`config.mk`:
```
export PLATFORM = ihp-sg13g2
export DESIGN_NAME = relay_logic_unit
export DESIGN_NICKNAME = d
export VERILOG_FILES = /design/src/rtl/relay_alu_pkg.sv /design/src/rtl/relay_logic_slice.sv /design/src/rtl/relay_logic_unit.sv
export SDC_FILE = /design/constraint.sdc
export NUM_CORES = 1
export LEC_CHECK = 0
export ABC_AREA = 1
export BUFFER_PORTS_ARGS = -buffer_cell sg13g2_buf_4
export CORE_ASPECT_RATIO = 0.8
export CORE_MARGIN = 20
export CORE_UTILIZATION = 35
export CTS_CLUSTER_DIAMETER = 60
export DETAILED_ROUTE_END_ITERATION = 16
export SYNTH_ARGS = -nofsm -noshare
export SYNTH_HDL_FRONTEND = slang
export SYNTH_SLANG_ARGS = --single-unit
```
`constraint.sdc`:
```
create_clock -name clk -period 2.3 [get_ports clk]
set_clock_uncertainty 0.15 [all_clocks]
set_input_delay 0.23 -clock clk [delete_from_list [all_inputs] [get_ports clk]]
set_output_delay 0.23 -clock clk [all_outputs]
set_load 0.1 [all_outputs]
```
`src/rtl/relay_alu_pkg.sv`:
```
// Shared types for the relay-timed ALU: function codes, FSM states and
// the settle-counter width.
package relay_alu_pkg;

   typedef enum logic [2:0] {
      FN_ADD = 3'b000,
      FN_INC = 3'b001,
      FN_AND = 3'b010,
      FN_OR  = 3'b011,
      FN_XOR = 3'b100,
      FN_NOT = 3'b101,
      FN_SHL = 3'b110,
      FN_CLR = 3'b111
   } fn_e;

   typedef enum logic [1:0] {
      ST_IDLE   = 2'd0,
      ST_SETTLE = 2'd1,
      ST_DONE   = 2'd2
   } state_e;

   // SETTLE is at most 15, so SETTLE-1 always fits in four bits
   localparam int CNT_W = 4;

   // slice select: 00 AND, 01 OR, 10 XOR, 11 NOT
   typedef logic [1:0] slice_sel_t;

endpackage

```
`src/rtl/relay_logic_slice.sv`:
```
// One bit of the bitwise function path: AND / OR / XOR / NOT-b.
module relay_logic_slice
   import relay_alu_pkg::*;
(
   input  logic       b,
   input  logic       c,
   input  slice_sel_t sel,
   output logic       y
);

   always_comb begin
      y = 1'b0;
      unique case (sel)
         2'b00: y = b & c;
         2'b01: y = b | c;
         2'b10: y = b ^ c;
         2'b11: y = ~b;
      endcase
   end

endmodule

```
`src/rtl/relay_logic_unit.sv`:
```
// Relay-timed ALU: captures operands on start, waits SETTLE cycles, then
// registers result and flags and pulses done for one cycle.
module relay_logic_unit
   import relay_alu_pkg::*;
#(
   parameter int WIDTH  = 8,
   parameter int SETTLE = 4
) (
   input  logic             clk,
   input  logic             reset,
   input  logic             start,
   input  logic [2:0]       fn,
   input  logic [WIDTH-1:0] b,
   input  logic [WIDTH-1:0] c,
   output logic             ready,
   output logic             done,
   output logic [WIDTH-1:0] result,
   output logic             carry,
   output logic             zero,
   output logic             sign
);

   state_e             state_q, state_d;
   fn_e                fn_q;
   logic [WIDTH-1:0]   b_q, c_q;
   logic [CNT_W-1:0]   cnt_q;

   logic [WIDTH:0]     sum_add, sum_inc;
   logic [WIDTH-1:0]   logic_y;
   slice_sel_t         slice_sel;
   logic [WIDTH-1:0]   res_d;
   logic               carry_d;
   logic               capture, finish;

   assign capture = (state_q == ST_IDLE) && start;
   assign finish  = (state_q == ST_SETTLE) && (cnt_q == '0);

   // ---------------- FSM ----------------
   always_ff @(posedge clk or posedge reset) begin
      if (reset) state_q <= ST_IDLE;
      else       state_q <= state_d;
   end

   always_comb begin
      state_d = state_q;
      unique case (state_q)
         ST_IDLE:   if (start)  state_d = ST_SETTLE;
         ST_SETTLE: if (finish) state_d = ST_DONE;
         ST_DONE:               state_d = ST_IDLE;
         default:               state_d = ST_IDLE;
      endcase
   end

   assign ready = (state_q == ST_IDLE);
   assign done  = (state_q == ST_DONE);

   // ---------------- bitwise path ----------------
   always_comb begin
      slice_sel = 2'b00;
      unique case (fn_q)
         FN_OR:   slice_sel = 2'b01;
         FN_XOR:  slice_sel = 2'b10;
         FN_NOT:  slice_sel = 2'b11;
         default: slice_sel = 2'b00;
      endcase
   end

   for (genvar i = 0; i < WIDTH; i++) begin : g_slice
      relay_logic_slice u_slice (
         .b   (b_q[i]),
         .c   (c_q[i]),
         .sel (slice_sel),
         .y   (logic_y[i])
      );
   end

   // ---------------- arithmetic / rotate / result mux ----------------
   assign sum_add = {1'b0, b_q} + {1'b0, c_q};
   assign sum_inc = {1'b0, b_q} + {{WIDTH{1'b0}}, 1'b1};

   always_comb begin
      res_d   = '0;
      carry_d = 1'b0;
      unique case (fn_q)
         FN_ADD: {carry_d, res_d} = sum_add;
         FN_INC: {carry_d, res_d} = sum_inc;
         FN_AND,
         FN_OR,
         FN_XOR,
         FN_NOT: res_d = logic_y;
         FN_SHL: begin
            res_d   = {b_q[WIDTH-2:0], b_q[WIDTH-1]};
            carry_d = b_q[WIDTH-1];
         end
         FN_CLR: res_d = '0;
      endcase
   end

   // ---------------- operand capture, counter, output registers ----------------
   always_ff @(posedge clk or posedge reset) begin
      if (reset) begin
         fn_q   <= FN_ADD;
         b_q    <= '0;
         c_q    <= '0;
         cnt_q  <= '0;
         result <= '0;
         carry  <= 1'b0;
         zero   <= 1'b1;
         sign   <= 1'b0;
      end else begin
         if (capture) begin
            fn_q  <= fn_e'(fn);
            b_q   <= b;
            c_q   <= c;
            cnt_q <= CNT_W'(SETTLE - 1);
         end else if (state_q == ST_SETTLE && !finish) begin
            cnt_q <= cnt_q - 1'b1;
         end
         // outputs move only on the edge entering DONE
         if (finish) begin
            result <= res_d;
            carry  <= carry_d;
            zero   <= (res_d == '0);
            sign   <= res_d[WIDTH-1];
         end
      end
   end

endmodule

```
==> results of run 1 <==
-- final timing paths --
check / cells past startpoint / from / slack [ps] / end
setup / recovery: 14 / fn_q[1] / 570 / zero
hold / removal: 3 / b[3] / 20 / b_q[3]
setup reg to reg: 14 / fn_q[1] / 570 / zero
hold reg to reg: 1 / cnt_q[2] / 140 / cnt_q[2]
max in group asynchronous: 4 / reset / 1380 / cnt_q[0]
min in group asynchronous: 2 / reset / 150 / fn_q[2]
-- metrics by stage --
| step | hold slack, ps | setup WS (ps) | power, mW | area, µm² | instances |
|---|---|---|---|---|---|
| after global placement | 128 | 595 | 2.88 | 4450 | 330 |
| final | 18.8 | 570 | 3.19 | 4640 | 346 |
| after CTS | 9.16 | 533 | 3.21 | 4610 | 344 |
| after floorplan | 112 | 594 | 2.51 | 3940 | 292 |
| after global routing | 4.90 | 326 | 3.43 | 4640 | 346 |
| after detailed placement | 128 | 563 | 2.90 | 4450 | 330 |
-- cells by family (layout without fill, tap and decap cells) --
kind of cell,count (synthesis),in the layout,synth area share
AOI/OAI and AO/OA,44,44,0.113
and+or+nand+nor,154,154,0.324
xor gates and xnor gates,1,1,0.00369
DFF,35,35,0.436
buffers and inverters,47,101,0.0737
muxes,11,11,0.0507
-- routing by layer --
metal | GRT usage | up-vias | share of wire
Metal4 | 0 | 0 | 0.026
Metal1 | - | 1080 | -
Metal2 | 0.118 | 898 | 0.44
Metal5 | 0 | - | 0
Metal3 | 0.0971 | 48 | 0.53
-- worst max-delay path, delay by kind of cell (launching register included) --
kind,cells,cell delay [ps]
flip-flops,1,260
AND/OR/NAND/NOR,14,1200
-- state kept, by name, indices dropped and copies added (netlist names) --
register  count
zero          1
c_q           8
cnt_q         4
fn_q          3
state_q       2
b_q           8
result        8
carry         1
-- cells in the mapped netlist --
library cell  count  share of area
nand2_1          54           0.10
nor2_1           42          0.077
inv_1            36          0.050
dfrbpq_1         35           0.44
a21oi_1          22          0.051
nand3_1          20          0.046
mux2_1           11          0.051
a22oi_1           8          0.022
o21ai_1           8          0.018
nand2_2           7          0.019
nor2_2            6          0.017
nor3_1            6          0.014
buf_1             5         0.0092
nand2b_1          5          0.012
nor2b_1           5          0.012
a221oi_1          4          0.015
and2_1            3         0.0069
inv_2             3         0.0055
inv_4             2         0.0055
nor3_2            2         0.0083
a21o_1            1         0.0032
a21oi_2           1         0.0037
and3_1            1         0.0032
buf_4             1         0.0037
nand3b_1          1         0.0032
nand4_1           1         0.0028
nor2b_2           1         0.0032
xor2_1            1         0.0037
-- cell type report --
| type | count | area (µm²) | share of cell area |
|---|---|---|---|
| clock buffers | 9 | 131 | 0.0281 |
| clock inverters | 5 | 27.2 | 0.00586 |
| inverters | 41 | 240 | 0.0516 |
| multi-input cells | 210 | 1930 | 0.416 |
| flip-flops and latches | 35 | 1710 | 0.369 |
| repair buffers | 46 | 599 | 0.129 |
-- power by group through the flow --
stage	clock (mW)	sequential [mW]	combinational, mW
6_report	0.299	1.35	1.54
5_1_grt	0.340	1.38	1.72
4_1_cts	0.310	1.35	1.55
3_5_place_dp	0	1.36	1.54
3_3_place_gp	0	1.35	1.53
2_1_floorplan	0	1.54	0.967
==> run metrics, run 1 <==
status complete, no violations; Syn Area/Cell 13.5 µm²; arrival time at the worst endpoint 1700 ps; crit-path cells nand2_2 > nor2_2 > nor2b_2 > nand2_1 > nand3_1 > nand2_1 > nand3_1 > nor2_1 > nand2_1 > nor2_1 > nor2b_1 > nand3_1 > nand2_1 > nand2_1; Congestion Overflow GR 0; Final Hold Viols 0; tap cells 0; Syn Nets 314; TritonCTS clock tree built; area grow syn2layout 17.9%; FF+latch count, synth 35; P_int 1.87 mW; total negative setup slack 0 ps; share of post-route cells with drive strength above 1 0.188; global-route wire length before repair 12700 µm; Worst VDD drop 0.0122 V; Critical-path top delay cell dfrbpq_1; fin util 0.433; Port Buffers 34; Yosys Warn Count 1; Worst EP required 2270 ps; Setup crit end kind flop; critical path type flop to flop; Starting Density 0.368; CP max stage delay 260 ps; per-cell routed wire length 22.5 µm; H-tree levels 3; Remaining DRCs 0; leak pwr 397 nW; total number of vias 2026; sequential share of power 0.422; Hold/Removal Path Class input pin to flop; diode count 0; # setup viols final 0; Power Density 687 nW/µm²; wire length on Metal4 206 µm; Metal3 wire length 4130 µm; Routed Antenna Nets 0; clk buf depth 2; Setup crit start kind flop; row count 24; CP most frequent cell nand2_1; CTS sink cnt 35; die area 21400 µm²; CTS root buf buf_4; vias per cell 5.86; Final Max Tran Viols 0; Slew HR 0.836; clk slew on worst S/H paths 40 ps; vias in the first global route 2109; Seq/Total Area, Yosys 0.436; Chip Width 159 µm; Core ar. 10700 µm²; net switching power 1.31 mW; clock network fraction of total power 0.094; largest net degree at the start of global routing 9; Metal2 Wirelength 3450 µm; die height 135 µm; most frequent cells in the layout nand2_1 (54), buf_4 (43), nor2_1 (42); CTS Buf Count 9; MaxCap Viol Count 0; switch share 0.412; # IOs 35; CTS resizes 0; commonest non-fill, non-tap cell in the layout nand2_1; crit path max fanout 8; worst slew pin tran 410 ps; post-synth cell types 28; RSZ-0062 raised after global routing false; period utilization 0.752; initial antenna violation count 0; WL final 7790 µm; combinational share of power 0.484; pins over their fanout limit 0; Cells after Synth 292; fmax 578 MHz; Layout Nets 365; Post-CTS Setup Inserts 0; drt first-iter violations 133; Total GRT Usage 0.0532; Mapped Area 3940 µm²; Clock Latency Late Sink 240 ps; routability cong. 0.519; Final HPWL DP 6160 µm; fillers 686; First-pass DRT Iterations 4; crit path time final 1730 ps; hold buffers post-CTS 0
Note: power is estimated with default switching activity, not from simulation.
==> run 2, diff against run 1 <==
==> constraint.sdc (replaced) <==
create_clock -name clk -period 1.8 [get_ports clk]
set_clock_uncertainty 0.15 [all_clocks]
set_input_delay 0.18 -clock clk [delete_from_list [all_inputs] [get_ports clk]]
set_output_delay 0.18 -clock clk [all_outputs]
set_load 0.1 [all_outputs]
==> run 2 against run 1 <==
Effect of this change: fmax grew 8.2%; via count grew 1.8%; flip-flop and latch count stayed put; clock-buffer cell count did not move; total power rose by 30%; non-clock buffer count increased by 25; first-iteration DRC count fell by 38%; combinational power rose by 33%; register-to-register slack worse by 370 ps; critical endpoint unchanged.
==> run metrics, run 2 (same netlist as run 1, synthesis figures left out) <==
status complete, no violations; clk slew on worst S/H paths 40 ps (about the same); most frequent cells in the layout nand2_1 (54), buf_4 (43), nor2_1 (42); crit path time final 1600 ps (-131 ps); Metal3 wire length 4080 µm (-1.2%); Top delay family on crit path simple AND/OR/NAND/NOR gates; Remaining DRCs 0 (unchanged); critical path type flop to flop; WL final 7810 µm (+0.32%); Starting Density 0.368 (unchanged); commonest non-fill, non-tap cell in the layout nand2_1; fin cells 371 (+7.2%); Total GRT Usage 0.0530 (-0.000233); Final Max Tran Viols 0 (unchanged); total number of vias 2062 (+1.8%); fmax 626 MHz (+8.2%); worst slew pin tran 301 ps (-110 ps); clk buf depth 2 (unchanged); Hold/Removal Path Class input pin to flop; Routed Antenna Nets 0 (unchanged); CP most frequent cell nand2_1; CP max stage delay 240 ps (-20 ps); Largest regs b_q: 8 flops, c_q: 8 flops, result: 8 flops; pins over their fanout limit 0 (unchanged); H-tree levels 3 (unchanged); MaxCap Viol Count 0 (unchanged); Slew HR 0.880 (+0.0437); hold_sp start; largest net degree at the start of global routing 9 (unchanged); Final Hold Viols 0 (unchanged); wire length on Metal4 160 µm (-22%); initial antenna violation count 0 (unchanged); CTS sink cnt 35 (unchanged); crit path max fanout 5 (-3); CTS root buf buf_4; Worst EP required 1760 ps (-510 ps); Clock Latency Late Sink 230 ps (about the same); leak pwr 386 nW (-2.9%); Min Hold Slack 31.1 ps (+12.3 ps); CTS Buf Count 9 (unchanged); fillers 659 (-3.9%); die height 135 µm (unchanged); row count 24 (unchanged); Metal2 Wirelength 3570 µm (+3.5%); # setup viols final 0 (unchanged); share of post-route cells with drive strength above 1 0.189 (+0.000818); worst r2r src fn_q[2]; period utilization 0.888 (+0.136); First-pass DRT Iterations 4 (unchanged); Power Density 831 nW/µm² (+21%); vias per cell 5.56 (-5.1%); die area 21400 µm² (unchanged); crit path from fn_q[2]; vias in the first global route 2233 (+5.9%); Congestion Overflow GR 0 (unchanged); Core ar. 10700 µm² (unchanged); RSZ-0062 raised after global routing false; global-route wire length before repair 12800 µm (+0.79%); area grow syn2layout 26.8%; # IOs 35 (unchanged); Final HPWL DP 6190 µm (+0.49%); crit-path cells nand2_1 > nor2b_2 > nand2_1 > nand3_1 > nand2_1 > nand3_1 > nor2_1 > nand2_1 > nor2_1 > nor2b_1 > nand3_1 > nand2_1 > nand2_1; Worst VDD drop 0.0230 V (+88%); Setup crit start kind flop; arrival time at the worst endpoint 1560 ps (-140 ps); diode count 0 (unchanged); placed cell count 334 (+1.2%); drt first-iter violations 83 (-38%); routability cong. 0.523 (+0.77%); Chip Width 159 µm (unchanged); Layout Nets 390 (+6.8%); tap cells 0 (unchanged); Port Buffers 34 (unchanged); per-cell routed wire length 21.1 µm (-6.4%); TritonCTS clock tree built; Critical path buffers and inverters 0 (unchanged); Setup crit end kind flop; Critical-path top delay cell dfrbpq_1; total negative setup slack 0 ps (unchanged)
## run 2: per-layer routing
metal   global-route usage  up-vias  part of all wire
Metal5                   0        -                 0
Metal4                   0        0             0.020
Metal3              0.0987       25              0.52
Metal2               0.115      903              0.46
Metal1                   -     1134                 -
## run 2: what timing repair did
| item | 4_1_cts | 5_1_grt |
|---|---|---|
| gates resized for setup | 0 | 5 |
| hold endpoints to repair | 19 | 0 |
| setup buffers | 0 | 4 |
| setup endpoints to repair | 0 | 2 |
| hold buffers | 19 | 0 |
## run 2: report_power, final
part	switching, mW	total, mW	internal, mW
registers	0.194	1.72	1.53
clock network	0.188	0.379	0.191
logic	1.32	2.05	0.733
## run 2: worst paths after layout
| path | endpoint | slack, ps | depth (start not counted) |
|---|---|---|---|
| min in group asynchronous | b_q[0] | 120 | 2 |
| max in group asynchronous | result[3] | 950 | 4 |
| min | cnt_q[1] | 30 | 3 |
| max | zero | 200 | 13 |
| min reg2reg | cnt_q[2] | 150 | 1 |
| max reg2reg | zero | 200 | 13 |
## run 2: worst reg2reg max path, delay by kind of cell, from the launching register on
kind | cells | stage delay [ps]
simple gates | 13 | 1100
flops | 1 | 240
## run 2: final cells by class
class                           count  area (µm²)  area share
Multi-Input combinational cell    210        1940       0.388
Sequential cell                    35        1720       0.344
Timing Repair Buffer               71         934       0.187
Inverter                           41         241      0.0483
Clock buffer                        9         131      0.0262
Clock inverter                      5        27.2     0.00545
## run 2: per-stage QoR
step | setup WS [ps] | cell area, µm² | util | power (mW)
floorplan | 94.3 | 3940 | - | 3.21
CTS | 83.3 | 4950 | 0.462 | 4.13
detailed placement | 108 | 4480 | 0.418 | 3.72
global route | 1.18 | 4990 | 0.466 | 4.44
finish | 202 | 4990 | 0.466 | 4.15
global placement | 147 | 4480 | 0.418 | 3.69
==> run 3, diff against run 2 <==
--- a/config.mk
+++ b/config.mk
@@ -12,6 +12,8 @@
 export CORE_UTILIZATION = 35
 export CTS_CLUSTER_DIAMETER = 60
 export DETAILED_ROUTE_END_ITERATION = 16
+export PLACE_DENSITY_LB_ADDON = 0.2
 export SYNTH_ARGS = -nofsm -noshare
 export SYNTH_HDL_FRONTEND = slang
+export SYNTH_HIERARCHICAL = 1
 export SYNTH_SLANG_ARGS = --single-unit
==> run 3 against run 2 <==
Effect of this change: sequential power hardly changed; worst setup slack lost 140 ps; via count is 14% higher; sequential share of layout area down 4.4 points; die area rose by 8.0%; clock-buffer cell count unchanged; non-clock buffer count grew 31; routed wire length grew 13%; fmax fell by 8.0%; synthesized area is 11% higher; global-route usage is 0.095 points higher; synthesized cell count grew 11%; highest routed layer unchanged.
==> run metrics, run 3 <==
CP max stage delay 200 ps (-40 ps); Seq/Total Area, Yosys 0.392 (-0.0437); # IOs 35 (unchanged); Setup crit start kind flop; Power Density 878 nW/µm² (+5.7%); total power 5.02 mW (+21%); Layout Nets 454 (+16%); clk buf depth 2 (unchanged); Cells after Synth 324 (+11%); clock network fraction of total power 0.077 (-0.014); total number of vias 2360 (+14%); crit path time final 1740 ps (+139 ps); pins over their fanout limit 0 (unchanged); period utilization 0.965 (+0.0770); CTS sink cnt 35 (unchanged); Total GRT Usage 0.0539 (+0.000948); crit-path cells nor2_2 > inv_2 > nand2_2 > nor2_2 > buf_1 > nand2_2 > nand2_2 > nand2_2 > nand3_1 > nand2_1 > a221oi_1 > nand3_1 > nor3_2 > nand2b_1 > nor2_2 > nand2_2 > nand2_2 > nand2_2; Setup crit end kind flop; combinational share of power 0.575 (+0.081); Syn Nets 346 (+10%); pre-CTS WS -51.7 ps (-160 ps); largest area contributor in the netlist dfrbpq_1; Hold/Removal Path Class flop to flop; TritonCTS clock tree built; area grow syn2layout 30.6%; global-route wire length before repair 14100 µm (+11%); Worst VDD drop 0.00959 V (-58%); RSZ-0062 raised after global routing true; FF+latch count, synth 35 (unchanged); diode count 0 (unchanged); Slew HR 0.863 (-0.0173); P_int 2.90 mW (+18%); total negative setup slack 0 ps (unchanged); First-pass DRT Iterations 4 (unchanged); row count 25 (+4.2%); WL final 8800 µm (+13%); Commonest cells post-synth inv_1 (41), nand2_2 (37), nand2_1 (36), nand3_1 (36), dfrbpq_1 (35); Synth area leaders dfrbpq_1 (39%), nand2_2 (9.2%), nand3_1 (7.5%); MaxCap Viol Count 0 (unchanged); Final HPWL DP 6940 µm (+12%); commonest non-fill, non-tap cell in the layout inv_1; Yosys Warn Count 11 (+10); crit path max fanout 7 (+2); Starting Density 0.371 (+0.00353); leak pwr 410 nW (+6.3%); # setup viols final 0 (unchanged); multi-input logic area 2310 µm² (+19%); per-cell routed wire length 20.2 µm (-4.0%); fillers 736 (+12%); most frequent cells in the layout inv_1 (45), buf_4 (44), buf_1 (44); CTS Buf Count 9 (unchanged); Final Hold Viols 0 (unchanged); fmax 576 MHz (-8.0%); Top FF cell, synth dfrbpq_1; Final Max Tran Viols 0 (unchanged); status complete, no violations; H-tree levels 3 (unchanged); Core ar. 11800 µm² (+10%); die area 23100 µm² (+8.0%); Clock Latency Late Sink 230 ps (about the same); Critical-path top delay cell dfrbpq_2; Mapped Area 4380 µm² (+11%); placed cell count 386 (+16%); vias in the first global route 2342 (+4.9%); Syn Area/Cell 13.5 µm² (+0.17%); tap cells 0 (unchanged); initial antenna violation count 0 (unchanged); Routed Antenna Nets 0 (unchanged); Congestion Overflow GR 0 (unchanged); Chip Width 165 µm (+4.1%); post-synth cell types 28 (unchanged); Remaining DRCs 0 (unchanged); CP most frequent cell nand2_2; arrival time at the worst endpoint 1710 ps (+150 ps); net switching power 2.12 mW (+25%); drt first-iter violations 114 (+37%); routability cong. 0.496 (-5.1%); sequential share of power 0.348 (-0.067); post-synth top area share 0.392 (-0.0437); Port Buffers 34 (unchanged); Reg area 1720 µm² (-0.11%); most instantiated library cell after synthesis inv_1; critical path type flop to flop; Largest regs b_q: 8 flops, c_q: 8 flops, result: 8 flops; vias per cell 5.43 (-2.4%); fin cells 435 (+17%); CTS root buf buf_4; largest net degree at the start of global routing 9 (unchanged); switch share 0.423 (+0.0138); clk slew on worst S/H paths 40 ps (about the same); worst slew pin tran 344 ps (+43.4 ps); Worst EP required 1770 ps (about the same); share of post-route cells with drive strength above 1 0.276 (+0.0872); min setup slack post-route 63.0 ps (-139 ps); die height 140 µm (+3.8%); Critical path buffers and inverters 2 (+2); Top delay family on crit path simple AND/OR/NAND/NOR gates
-- run 3: cell types whose count changed in the layout (fill, tap and decap cells not counted), sizes merged, moves of 3 or more --
cell    delta
mux2       +3
a22oi      -7
nand2b     +4
xor2       +3
nand3     +16
inv       +14
nor2      -17
buf       +31
nand2     +12
o21ai      +4
-- run 3: worst paths after layout --
kind / startpoint / end / slack (ps) / cells past startpoint
max in group asynchronous: reset / result[6] / 990 / 3
setup / recovery: fn_q[1] / zero / 60 / 18
min in group asynchronous: reset / result[7] / 200 / 2
hold reg to reg: cnt_q[2] / cnt_q[2] / 140 / 1
hold / removal: cnt_q[2] / cnt_q[2] / 140 / 1
setup reg to reg: fn_q[1] / zero / 60 / 18
-- run 3: power by group through the flow --
stage / sequential, mW / clock, mW / combinational, mW
global placement: 1.76 / 0 / 2.67
detailed placement: 1.76 / 0 / 2.70
CTS: 1.75 / 0.400 / 2.79
finish: 1.75 / 0.387 / 2.88
global route: 1.79 / 0.436 / 3.19
floorplan: 2.06 / 0 / 1.66
-- run 3: layer usage --
metal	GRT usage	part of all wire	wire length [µm]	up-vias
Metal4	0	0.032	278	0
Metal3	0.0924	0.46	4010	50
Metal5	0	0	0	-
Metal2	0.127	0.51	4510	1017
Metal1	-	-	-	1293
-- run 3: cell families (layout without fill, tap and decap cells) --
logic type / after synthesis / in the layout / synth area share
mux: 14 / 14 / 0.0580
buf+inv: 60 / 171 / 0.0862
compound gates: 41 / 41 / 0.0949
flops: 35 / 35 / 0.392
xor+xnor: 6 / 6 / 0.0199
simple gates: 168 / 168 / 0.349
-- run 3: what timing repair did --
item	in CTS	in global routing
cloned	0	0
endpoints found under the setup margin	2	3
resized for setup	3	7
hold endpoints to repair	19	0
pin swaps	1	8
hold buffers	19	0
setup buffers	3	13
-- run 3: stage by stage --
stage | cell area [µm²] | utilization | hold slack, ps
after global routing | 5720 | 0.485 | 151
after floorplan | 4390 | - | 112
after global placement | 5090 | 0.431 | 129
after CTS | 5590 | 0.474 | 139
after detailed placement | 5090 | 0.431 | 132
final | 5720 | 0.485 | 142
-- run 3: final cells by class --
type / count / share of cell area
flip-flops and latches: 35 / 0.301
multi-input cells: 229 / 0.404
repair buffers: 102 / 0.210
inverters: 55 / 0.0571
clock inverters: 5 / 0.00476
clock buffers: 9 / 0.0229
